$ cat src/rtl/pc_flow_unit.sv
// Program counter and branch/jump flow control: registers the next PC one edge after decode, driven by the ALU ZERO flag.
// BUSYWAIT holds the PC and drops FETCH_VALID. Out of reset there is one fetch hold cycle before the PC advances.
module pc_flow_unit #(
    parameter int unsigned PC_WIDTH     = 32,
    parameter int unsigned OFFSET_WIDTH = 8,
    parameter logic [PC_WIDTH-1:0] RESET_PC = '0,
    parameter int unsigned CNT_WIDTH    = 8
) (
    input  logic                    CLK,
    input  logic                    RESET,
    input  logic                    BUSYWAIT,
    input  logic                    JUMP,
    input  logic                    BRANCH,
    input  logic                    BRANCH_NE,
    input  logic                    ZERO,
    input  logic [OFFSET_WIDTH-1:0] OFFSET,
    output logic [PC_WIDTH-1:0]     PC,
    output logic [PC_WIDTH-1:0]     PC_PLUS4,
    output logic                    FETCH_VALID,
    output logic [CNT_WIDTH-1:0]    TAKEN_COUNT
);

    typedef enum logic [1:0] {
        S_HOLD  = 2'd0,
        S_RUN   = 2'd1,
        S_STALL = 2'd2
    } state_t;

    state_t                state_q, state_d;
    logic [PC_WIDTH-1:0]   pc_q, pc_d;
    logic                  fetch_vld_q, fetch_vld_d;
    logic [CNT_WIDTH-1:0]  cnt_q, cnt_d;

    logic [PC_WIDTH-1:0]   offset_ext;
    logic [PC_WIDTH-1:0]   target;
    logic                  taken;
    logic [PC_WIDTH-1:0]   next_pc;

    assign PC_PLUS4   = pc_q + PC_WIDTH'(4);
    assign offset_ext = {{(PC_WIDTH-OFFSET_WIDTH){OFFSET[OFFSET_WIDTH-1]}}, OFFSET};
    assign target     = PC_PLUS4 + (offset_ext << 2);

    // Both branch flavours asserted together is an illegal encoding and falls through to PC+4.
    assign taken   = JUMP
                   | (BRANCH & ~BRANCH_NE & ZERO)
                   | (BRANCH_NE & ~BRANCH & ~ZERO);
    assign next_pc = taken ? target : PC_PLUS4;

    always_comb begin
        state_d     = state_q;
        pc_d        = pc_q;
        fetch_vld_d = 1'b0;
        cnt_d       = cnt_q;
        case (state_q)
            S_HOLD: begin
                fetch_vld_d = 1'b1;
                state_d     = S_RUN;
            end
            S_RUN, S_STALL: begin
                if (BUSYWAIT) begin
                    state_d = S_STALL;
                end else begin
                    pc_d        = next_pc;
                    fetch_vld_d = 1'b1;
                    state_d     = S_RUN;
                    if (taken && (cnt_q != '1)) begin
                        cnt_d = cnt_q + CNT_WIDTH'(1);
                    end
                end
            end
            default: state_d = S_HOLD;
        endcase
    end

    always_ff @(posedge CLK or posedge RESET) begin
        if (RESET) begin
            state_q     <= S_HOLD;
            pc_q        <= RESET_PC;
            fetch_vld_q <= 1'b0;
            cnt_q       <= '0;
        end else begin
            state_q     <= state_d;
            pc_q        <= pc_d;
            fetch_vld_q <= fetch_vld_d;
            cnt_q       <= cnt_d;
        end
    end

    assign PC          = pc_q;
    assign FETCH_VALID = fetch_vld_q;
    assign TAKEN_COUNT = cnt_q;

endmodule

$ cat config.mk
export PLATFORM = ihp-sg13g2
export DESIGN_NAME = pc_flow_unit
export DESIGN_NICKNAME = d
export VERILOG_FILES = /design/src/rtl/pc_flow_unit.sv
export SDC_FILE = /design/constraint.sdc
export NUM_CORES = 1
export LEC_CHECK = 0
export ABC_AREA = 1
export BUFFER_PORTS_ARGS = -buffer_cell sg13g2_buf_2
export CAP_MARGIN = 20
export CORE_UTILIZATION = 40
export CTS_CLUSTER_SIZE = 5
export DETAILED_ROUTE_END_ITERATION = 8
export PLACE_DENSITY_LB_ADDON = 0.1
export SLEW_MARGIN = 20
export SYNTH_ARGS = -nofsm -noshare
export SYNTH_HDL_FRONTEND = slang
export SYNTH_SLANG_ARGS = --single-unit
$ cat constraint.sdc
create_clock -name CLK -period 4.84 [get_ports CLK]
set_input_delay 0.968 -clock CLK [delete_from_list [all_inputs] [get_ports CLK]]
set_output_delay 0.968 -clock CLK [all_outputs]
set_load 0.005 [all_outputs]
; ---- Yosys cells after proc, flatten, opt, wreduce, memory -nomap -nowiden
; Index checks and enable logic that the tools add are counted.
[op_classes]
addsub = 3
n_mux = 5
n_bitwise = 10
eq_ne = 3
n_reduce_logical = 5
[ops]
columns = op, n
row1 = $add A32 B3 Y32 const B, 1
row2 = $add A32 B32 Y32, 1
row3 = $mux W32, 1
row4 = $add A8 B1 Y8 const B, 1
row5 = $ne A8 B8 Y1 const B, 1
row6 = $and A1 B1 Y1, 4
row7 = $not A1 Y1, 4
row8 = $pmux W2 S2, 1
row9 = $reduce_and A3 Y1, 1
row10 = $eq A2 B1 Y1 const B, 1
row11 = $eq A2 B2 Y1 const B, 1
row12 = $logic_not A2 Y1, 1
row13 = $mux W2, 1
row14 = $or A1 B1 Y1, 2
row15 = $pmux W1 S2, 1
row16 = $reduce_and A2 Y1, 1
row17 = $reduce_or A2 Y1, 1
row18 = $logic_and A1 B1 Y1, 1
row19 = $mux W1, 1
[word_totals]
elab_cells = 30
ff_bits = 43

; ---- Depth between registers and ports, before layout
; Gate-level depths: netlist of the first run.
[depth]
depth_word = 7
ltp_mapped = 39
mapped_depth_nobuf = 38

; ---- Worst setup path after synthesis of the first run
; OpenSTA, ideal clock, no wires.
[synth_timing]
path_kind = reg2out
startpoint = reg pc_q[2], in the netlist PC[2]
endpoint = out PC_PLUS4[31]
required_time_ns = 3.872
slack_ns = 1.407
path_stages_with_launch = 28
arrival_time_ns = 2.465
path_cell_list = dfrbpq_1 > buf_8 > nand3_1 > nor2_2 > nand4_1 > nor2_2 > nand3_1 > nor2_2 > nand2_2 > nor2_2 > nand2_2 > nor2_2 > nand2_2 > nor2_2 > nand2_2 > nor2_2 > nand2_2 > nor2_2 > inv_2 > nor2_2 > inv_2 > nor3_2 > nand2_2 > nor2_2 > inv_1 > nor3_2 > nand2_1 > xnor2_1
[synth_via]
elab_chain_len = 1
[synth_lines]
columns = item, line
row1 = start: declaration, 30  ; logic [PC_WIDTH-1:0] pc_q, pc_d;
row2 = start signal: assignment, 83  ; pc_q <= pc_d;
row3 = $add A32 B3 Y32, 39  ; assign PC_PLUS4 = pc_q + PC_WIDTH'(4);
row4 = end: declaration, 18  ; output logic [PC_WIDTH-1:0] PC_PLUS4,
; No other way between the ends.

; ---- Worst setup path after layout of the first run
[layout_timing]
startpoint = reg pc_q[2], in the netlist PC[2]
endpoint = out PC_PLUS4[30]
; Same word-level chain as after synthesis.

==> results.toml, run 1 <==
[cts]
hold_buffers = 0
numCtsBuffers = 9
clockBufferDepth = 2
cts-resized-gates = 0
cts_setup_buffers = 0
clock-sinks = 40
cts.clk_slew.worst_paths_ns = 0.04
cts_tree = "done"
root_buffer = "buf_4"
htreeDepth = 3
clk_latency_ns = 0.24

[sta]
rsz0062_at_grt = "no"
final_max_slew_viol_count = 0
slew_headroom_pct = 79.3
post-route-period-util_pct = 86.9
fin_skew_ns = 0.00808
worst_slew_pin_slew_ns = 0.518
hold_violations = 0
min_period_ns = 4.21
max_freq_mhz = 238
worst_slack_ns = 0.632
setup_viol = 0
finalSetupTns_ns = 0
drv_fanout = 0

[global_routing]
grt-ovfl-total = 0
grt_pass1_vias = 3476
grt_pass1_wl_um = 21000
grt_max_degree = 9
grt_antenna_before_repair = 0
gr-usage-all-layers_pct = 6.95

[synthesis]
synth_comb_area_leader = "simple AND/OR/NAND/NOR gates"
synth_top_area_share_pct = 31.3
syn_avg_cell_area_um2 = 11.9
yosysWarnings = 1
synthSimpleGateAreaFrac_pct = 27.0
synthTopCellsByArea = "dfrbpq_1 31%, xnor2_1 13%, nand2_1 8.6%"
synthMuxAreaShare_pct = 0
synth_largest_area_cell = "dfrbpq_1"
synth_compound_area_share_pct = 14.0
synth_cell_type_count = 26
synth_seq_cells = 40
syn_inst = 526
seq_area_frac_synth_pct = 31.3
syn_area_um2 = 6270
synth-xor-area-share_pct = 16.4

[placement]
dp_hpwl_um = 10600
dp_slack_ns = 0.877
gp_congestion = 0.503
io_buffers = 83

[min_path]
hold_class = "reg -> reg"
hold-path-endpoint = "TAKEN_COUNT[2]$_DFFE_PP0P_"
whs_path_depth = 1
holdCritStartpoint = "TAKEN_COUNT[2]$_DFFE_PP0P_"

[detailed_routing]
wl_metal3_um = 5450
route.metal4.wl_um = 122
detail-route-antenna-nets = 0
dr_total_vias = 3367
wl_per_cell_um = 20.5
wl_um = 12800
drcViolationCount = 0
first_iter_violations = 170
routed.top_layer = "Metal4"
metal2Wirelength_um = 7250
avgViaCountPerCell = 5.39
first_pass_iters = 4

[critical_path]
r2r_slack_ns = 1.33
cp_data_arrival_time_ns = 3.24
reg2reg_from = "PC[2]$_DFFE_PP0P_"
r2r_end = "PC[31]$_DFFE_PP0P_"
path_max_fanout = 7
crit_path_start_kind = "flip-flop"
endpoint_kind = "output pin"
crit_type = "reg -> out"
required_ns = 3.87
rr_worst_depth = 33

[finish]
area_delta_synth_final_pct = 14.2
layout_commonest_cell = "inv_1"
antenna_cells = 0
mostFrequentLayoutCells = "88 x inv_1, 83 x buf_2, 74 x nand2_1"
fin_nets = 642
drive_gt1_share_pct = 19.0
nFillCells = 992

[job]
drv_cap = 0

[floorplanning]
initial_core_util_pct = 41.5
rows = 32
die_w_um = 160
design.core.area_um2 = 15100
die_h_um = 160
die-area_um2 = 25700
tapCellCount = 0
io_pins = 88

[power_and_ir_drop]
power.share.combinational_pct = 55.2
ir_drop_uv = 4030
power_frac_seq_pct = 37.4
switchingPower_uw = 792
power_density_nw_per_um2 = 281
swShare_pct = 39.5
power.leakage_nw = 517
p_int_mw = 1.22
clock_power_share_pct = 7.4

[outcome]
outcome = "finished, final reports clean"
## metal layers
layer   GRT usage (%)  vias up
Metal3           10.5       42
Metal2           18.2     1474
Metal1              -     1851
Metal5              0        -
Metal4              0        0
## power by group through the flow
stage | combinational [mW] | clock [mW] | sequential, mW
global route | 1.27 | 0.168 | 0.768
global placement | 1.11 | 0 | 0.756
CTS | 1.13 | 0.156 | 0.755
detailed placement | 1.12 | 0 | 0.759
finish | 1.11 | 0.149 | 0.751
floorplan | 0.764 | 0 | 0.744
## cells in the mapped netlist (all sizes together)
| library cell | count |
|---|---|
| nand2 | 84 |
| xor2 | 13 |
| nor2 | 76 |
| a22oi | 2 |
| nand2b | 4 |
| buf | 21 |
| nor2b | 8 |
| nor3 | 9 |
| inv | 91 |
| a21o | 1 |
| dfrbpq | 40 |
| tielo | 1 |
| nand3 | 18 |
| nand4 | 3 |
| nand3b | 4 |
| a21oi | 38 |
| xnor2 | 58 |
| o21ai | 55 |
## worst max-delay path by stage
stage | depth (start not counted) | to | slack [ns] | startpoint
after global routing | 27 | PC_PLUS4[31] | 0.22 | PC[2]$_DFFE_PP0P_
after global placement | 27 | PC_PLUS4[31] | 0.97 | PC[2]$_DFFE_PP0P_
after CTS | 26 | PC_PLUS4[30] | 0.60 | PC[2]$_DFFE_PP0P_
after detailed placement | 26 | PC_PLUS4[30] | 0.88 | PC[2]$_DFFE_PP0P_
after floorplan | 27 | PC_PLUS4[31] | 1.41 | PC[2]$_DFFE_PP0P_
final | 26 | PC_PLUS4[30] | 0.63 | PC[2]$_DFFE_PP0P_
## per-stage QoR
stage | hold WS, ns | std cells | utilization [%] | power [mW] | cell area, um2
floorplan | 0.278 | 529 | - | 1.51 | 6290
global placement | 0.282 | 616 | 46.5 | 1.86 | 7030
detailed placement | 0.288 | 616 | 46.5 | 1.88 | 7030
CTS | 0.300 | 625 | 47.4 | 2.04 | 7160
global route | 0.323 | 625 | 47.4 | 2.21 | 7160
finish | 0.294 | 625 | 47.4 | 2.01 | 7160
## sequential cells by signal (all words and copies together) (netlist names)
signal and cells:
PC 30, TAKEN_COUNT 8, state_q 2
## final cells by class
cell class | instances | area, um2 | area share [%]
clock buffer | 9 | 131 | 1.83
tie | 4 | 29.0 | 0.406
inverter | 91 | 501 | 7.00
sequential | 40 | 1960 | 27.4
multi-input combinational | 373 | 3600 | 50.3
timing repair buffer | 108 | 934 | 13.1
## kinds of logic (layout without fill, tap and decap cells)
family                 Yosys count  count (layout)
flip-flops                      40              40
AO/OA/AOI/OAI                   96              96
other                            1               4
buffers and inverters          112             208
AND/OR/NAND/NOR                206             206
XOR/XNOR                        71              71
## critical path, cell delays in order, from the launching register on
cell and delay [ns]:
dfrbpq_1 0.26, nand3_1 0.22, nor2_2 0.12, nand4_1 0.23, nor2_2 0.14, nand3_1 0.18
nor2_2 0.11, nand2_2 0.07, nor2_2 0.08, nand2_2 0.07, nor2_2 0.08, nand2_2 0.08
nor2_2 0.08, nand2_2 0.07, nor2_2 0.09, nand2_2 0.07, nor2_2 0.08, inv_2 0.04
nor2_2 0.07, inv_2 0.04, nor3_2 0.12, nand2_2 0.09, nor2_2 0.08, inv_1 0.06
nor3_2 0.14, xnor2_1 0.21, buf_2 0.13
Power figures use the tool's default switching activity.
==> inputs of run 2 (changes only) <==
CTS_BUF_LIST = sg13g2_buf_4   (was unset)
MAX_ROUTING_LAYER = Metal4   (was unset)
==> results.toml, run 2 (synthesized netlist as in run 1, its figures left out) <==
[cts]
cts.clk_slew.worst_paths_ns = 0.04
numCtsBuffers = 9
htreeDepth = 3
cts-resized-gates = 0
hold_buffers = 0
clock-sinks = 40
clockBufferDepth = 2
cts_setup_buffers = 0
clk_latency_ns = 0.23
root_buffer = "buf_4"
cts_tree = "done"

[critical_path]
endpoint_kind = "output pin"
cp_common_cell = "nor2_2"
required_ns = 3.87
crit_buf_inv = 4
path_max_fanout = 7
crit_path_start_kind = "flip-flop"
cp_data_arrival_time_ns = 3.24
cpMaxStageDelayCell = "dfrbpq_1"
cp_top_family = "simple AND/OR/NAND/NOR gates"
slowest_delay_ns = 0.26
crit_type = "reg -> out"

[sta]
worst_slew_pin_slew_ns = 0.489
setup_viol = 0
slew_headroom_pct = 80.5
max_freq_mhz = 238
post-route-period-util_pct = 86.9
final_max_slew_viol_count = 0
hold_violations = 0
rsz0062_at_grt = "no"
min_period_ns = 4.20
finalSetupTns_ns = 0
drv_fanout = 0
fin_skew_ns = 0.00802

[placement]
gp_congestion = 0.623
io_buffers = 83
dp.cells = 616
dp_hpwl_um = 10600

[global_routing]
grt_antenna_before_repair = 0
grt_pass1_wl_um = 21100
grt_max_degree = 9
grt-ovfl-total = 0
gr-usage-all-layers_pct = 9.64
grt_pass1_vias = 3496

[floorplanning]
io_pins = 88
tapCellCount = 0
die_h_um = 160
design.core.area_um2 = 15100
initial_core_util_pct = 41.5
rows = 32
die-area_um2 = 25700
die_w_um = 160

[finish]
drive_gt1_share_pct = 19.0
fin_nets = 642
antenna_cells = 0
mostFrequentLayoutCells = "88 x inv_1, 83 x buf_2, 74 x nand2_1"
layout_commonest_cell = "inv_1"
area_delta_synth_final_pct = 14.2
final_cells = 625
largest_reg_flops = 30

[detailed_routing]
first_pass_iters = 4
avgViaCountPerCell = 5.33
wl_um = 12800
wl_metal3_um = 5450
route.metal4.wl_um = 207
detail-route-antenna-nets = 0
metal2Wirelength_um = 7170
first_iter_violations = 166
drcViolationCount = 0
wl_per_cell_um = 20.5
dr_total_vias = 3334

[power_and_ir_drop]
swShare_pct = 39.4
power.leakage_nw = 517
switchingPower_uw = 791
clock_power_share_pct = 7.4
p_int_mw = 1.22
power.share.combinational_pct = 55.2
power_frac_seq_pct = 37.4
power_density_nw_per_um2 = 281
ir_drop_uv = 4010

[outcome]
outcome = "finished, final reports clean"

[job]
drv_cap = 0

[min_path]
hold_class = "reg -> reg"
## run 2: power by group through the flow
stage,logic (mW),clock network (mW),registers (mW)
after CTS,1.13,0.156,0.755
after global placement,1.11,0,0.756
after floorplan,0.764,0,0.744
after global routing,1.27,0.168,0.768
final,1.11,0.148,0.752
after detailed placement,1.12,0,0.759
## run 2: cell type report
class / count / area (um2)
clock buffers: 9 / 131
fillers: 992 / 7940
inverters: 91 / 501
multi-input cells: 373 / 3600
flip-flops and latches: 40 / 1960
tie cells: 4 / 29.0
repair buffers: 108 / 934
## run 2: worst reg2reg max path: cells and delay by family (launching register included)
kind	cells	stage delay, ns
XOR/XNOR	2	0.35
AND/OR/NAND/NOR	29	2.70
buffers and inverters	2	0.08
flip-flops	1	0.26
## run 2: metrics by stage
step           cell area, um2  setup slack (ns)  utilization [%]  power [mW]  hold WS (ns)
2_1_floorplan            6290              1.41                -        1.51         0.278
3_3_place_gp             7030             0.969             46.5        1.86         0.282
3_5_place_dp             7030             0.877             46.5        1.88         0.288
4_1_cts                  7160             0.597             47.4        2.04         0.300
5_1_grt                  7160             0.215             47.4        2.20         0.323
6_report                 7160             0.635             47.4        2.01         0.294
## run 2: path summary, 6_finish.rpt
check	start	end	slack (ns)	cells past startpoint
max in group asynchronous	RESET	PC[26]$_DFFE_PP0P_	3.22	4
hold / removal	TAKEN_COUNT[2]$_DFFE_PP0P_	TAKEN_COUNT[2]$_DFFE_PP0P_	0.29	1
min in group asynchronous	RESET	PC[4]$_DFFE_PP0P_	1.05	2
setup reg to reg	PC[2]$_DFFE_PP0P_	PC[31]$_DFFE_PP0P_	1.34	33
hold reg to reg	TAKEN_COUNT[2]$_DFFE_PP0P_	TAKEN_COUNT[2]$_DFFE_PP0P_	0.29	1
setup / recovery	PC[2]$_DFFE_PP0P_	PC_PLUS4[30]	0.64	26
## run 2: metal layers
metal | GRT usage [%] | up-vias | share of wire, %
Metal3 | 10.7 | 34 | 42
Metal2 | 17.9 | 1448 | 56
Metal5 | - | - | 0
Metal4 | 0 | 0 | 1.6
Metal1 | - | 1852 | -
==> inputs of run 3 (changes only) <==
ABC_AREA = unset   (was 1)
==> results.toml, run 3 <==
[detailed_routing]
avgViaCountPerCell = 6.47
drcViolationCount = 0
first_pass_iters = 4
metal2Wirelength_um = 9430
wl_metal3_um = 9740
detail-route-antenna-nets = 0
wl_per_cell_um = 28.2
first_iter_violations = 281
wl_um = 19800
dr_total_vias = 4531
route.metal4.wl_um = 600

[critical_path]
crit_path_start_kind = "flip-flop"
path_max_fanout = 8
rr_worst_depth = 14
required_ns = 3.87
cp_data_arrival_time_ns = 2.44
endpoint_kind = "output pin"
crit_type = "reg -> out"

[floorplanning]
tapCellCount = 0
rows = 37
initial_core_util_pct = 40.8
die-area_um2 = 31300
io_pins = 88
die_w_um = 177
design.core.area_um2 = 19700
die_h_um = 177

[sta]
fin_skew_ns = 0.0108
final_max_slew_viol_count = 0
post-route-period-util_pct = 70.4
rsz0062_at_grt = "no"
whs_ns = 0.296
finalSetupTns_ns = 0
min_period_ns = 3.41
slew_headroom_pct = 80.6
worst_slew_pin_slew_ns = 0.487
max_freq_mhz = 293
drv_fanout = 0
setup_viol = 0
hold_violations = 0

[synthesis]
synth_cell_type_count = 35
syn_avg_cell_area_um2 = 12.8
synth_compound_area_share_pct = 13.3
synth_largest_area_cell = "dfrbpq_1"
synth_top_area_share_pct = 24.4
synth_most_common_cell = "nor2_1"
synth_ff_type = "dfrbpq_1"
syn_area_um2 = 8040
synth_common_cells = "62 x nor2_1, 60 x nand2_1, 52 x buf_1"
synthTopCellsByArea = "dfrbpq_1 24%, xnor2_1 8.5%, nor2_1 5.6%"
seq_area_frac_synth_pct = 24.4
synthSimpleGateAreaFrac_pct = 35.2
synth_comb_area_leader = "simple AND/OR/NAND/NOR gates"
syn_inst = 630
synthMuxAreaShare_pct = 3.20
synth_seq_cells = 40
yosysWarnings = 1
synth-xor-area-share_pct = 13.4

[global_routing]
grt-ovfl-total = 0
grt_pass1_wl_um = 31100
gr-usage-all-layers_pct = 11.9
grt_antenna_before_repair = 0
grt_max_degree = 9
grt_pass1_vias = 4669

[job]
drv_cap = 0

[cts]
root_buffer = "buf_4"
htreeDepth = 3
cts_tree = "done"
cts-resized-gates = 0
numCtsBuffers = 9
clockBufferDepth = 2
cts.clk_slew.worst_paths_ns = 0.04
cts_setup_buffers = 0
clk_latency_ns = 0.23
hold_buffers = 0
clock-sinks = 40

[finish]
layout_commonest_cell = "buf_2"
final_core_util_pct = 43.3
fin_nets = 717
final_area_um2 = 8550
area_delta_synth_final_pct = 6.25
nFillCells = 1277
drive_gt1_share_pct = 13.7
largest_reg_flops = 30
mostFrequentLayoutCells = "83 x buf_2, 62 x nor2_1, 60 x nand2_1"
final_cells = 700
antenna_cells = 0

[power_and_ir_drop]
swShare_pct = 40.4
power.share.combinational_pct = 52.8
p_int_mw = 1.15
power.leakage_nw = 724
ir_drop_uv = 5370
power_frac_seq_pct = 39.3
clock_power_share_pct = 7.9
power_density_nw_per_um2 = 225
switchingPower_uw = 777

[min_path]
whs_path_depth = 1
hold_class = "reg -> reg"

[placement]
dp.cells = 691
dpl-instance-area_um2 = 8420
dp_hpwl_um = 15900
io_buffers = 83
gp_congestion = 0.593

[outcome]
outcome = "finished, final reports clean"
run 3: cell types whose count changed after synthesis, sizes merged, moves of 21 or more:
cell / previous run / this run
a221oi: 0 / 21
and2: 0 / 25
buf: 21 / 74
inv: 91 / 16
nand2: 84 / 62
o21ai: 55 / 32
run 3: metrics by stage:
stage               power [mW]  worst slack [ns]
floorplan                 1.47              2.15
global placement          1.77              1.69
detailed placement        1.78              1.72
CTS                       1.94              1.46
global route              2.08              1.22
finish                    1.92              1.43
run 3: worst paths after layout:
check | from | end | slack, ns
min in group asynchronous | RESET | PC[12]$_DFFE_PP0P_ | 1.09
min reg2reg | TAKEN_COUNT[5]$_DFFE_PP0P_ | TAKEN_COUNT[5]$_DFFE_PP0P_ | 0.30
max in group asynchronous | RESET | PC[25]$_DFFE_PP0P_ | 2.93
min | TAKEN_COUNT[5]$_DFFE_PP0P_ | TAKEN_COUNT[5]$_DFFE_PP0P_ | 0.30
max | PC[14]$_DFFE_PP0P_ | PC_PLUS4[30] | 1.43
max reg2reg | PC[4]$_DFFE_PP0P_ | PC[29]$_DFFE_PP0P_ | 1.90
run 3: final cells by class:
cell class | instances | area, um2 | share of cell area [%]
flip-flops and latches | 40 | 1960 | 22.9
clock buffers | 9 | 131 | 1.53
inverters | 16 | 87.1 | 1.02
tie cells | 4 | 29.0 | 0.340
multi-input cells | 499 | 5230 | 61.2
repair buffers | 132 | 1110 | 13.0
run 3: power by group through the flow:
stage / Sequential, mW / Clock [mW] / Combinational [mW]
after floorplan: 0.695 / 0 / 0.780
after global placement: 0.760 / 0 / 1.01
after detailed placement: 0.762 / 0 / 1.02
after CTS: 0.757 / 0.156 / 1.02
after global routing: 0.777 / 0.171 / 1.13
final: 0.756 / 0.152 / 1.02
run 3: worst max-delay path: stages, from the launching register on:
cell and delay (ns):
dfrbpq_1 0.29, nand3_1 0.40, nor4_2 0.51, nand3_1 0.41, nor2_1 0.27, nand2_1 0.13, xnor2_1 0.11, buf_2 0.08
run 3: metal layers:
metal / vias to the layer above / global-route usage, % / part of all wire (%)
Metal4: 0 / 0.0435 / 3.0
Metal2: 2102 / 19.6 / 48
Metal3: 106 / 15.1 / 49
Metal1: 2323 / - / -
Metal5: - / - / 0
run 3: cells by family (layout without fill, tap and decap cells):
kind of cell,after synthesis,count (layout)
AOI/OAI and AO/OA,99,99
xor gates and xnor gates,74,74
buffers and inverters,90,157
DFF,40,40
muxes,13,13
other,1,4
and+or+nand+nor,313,313
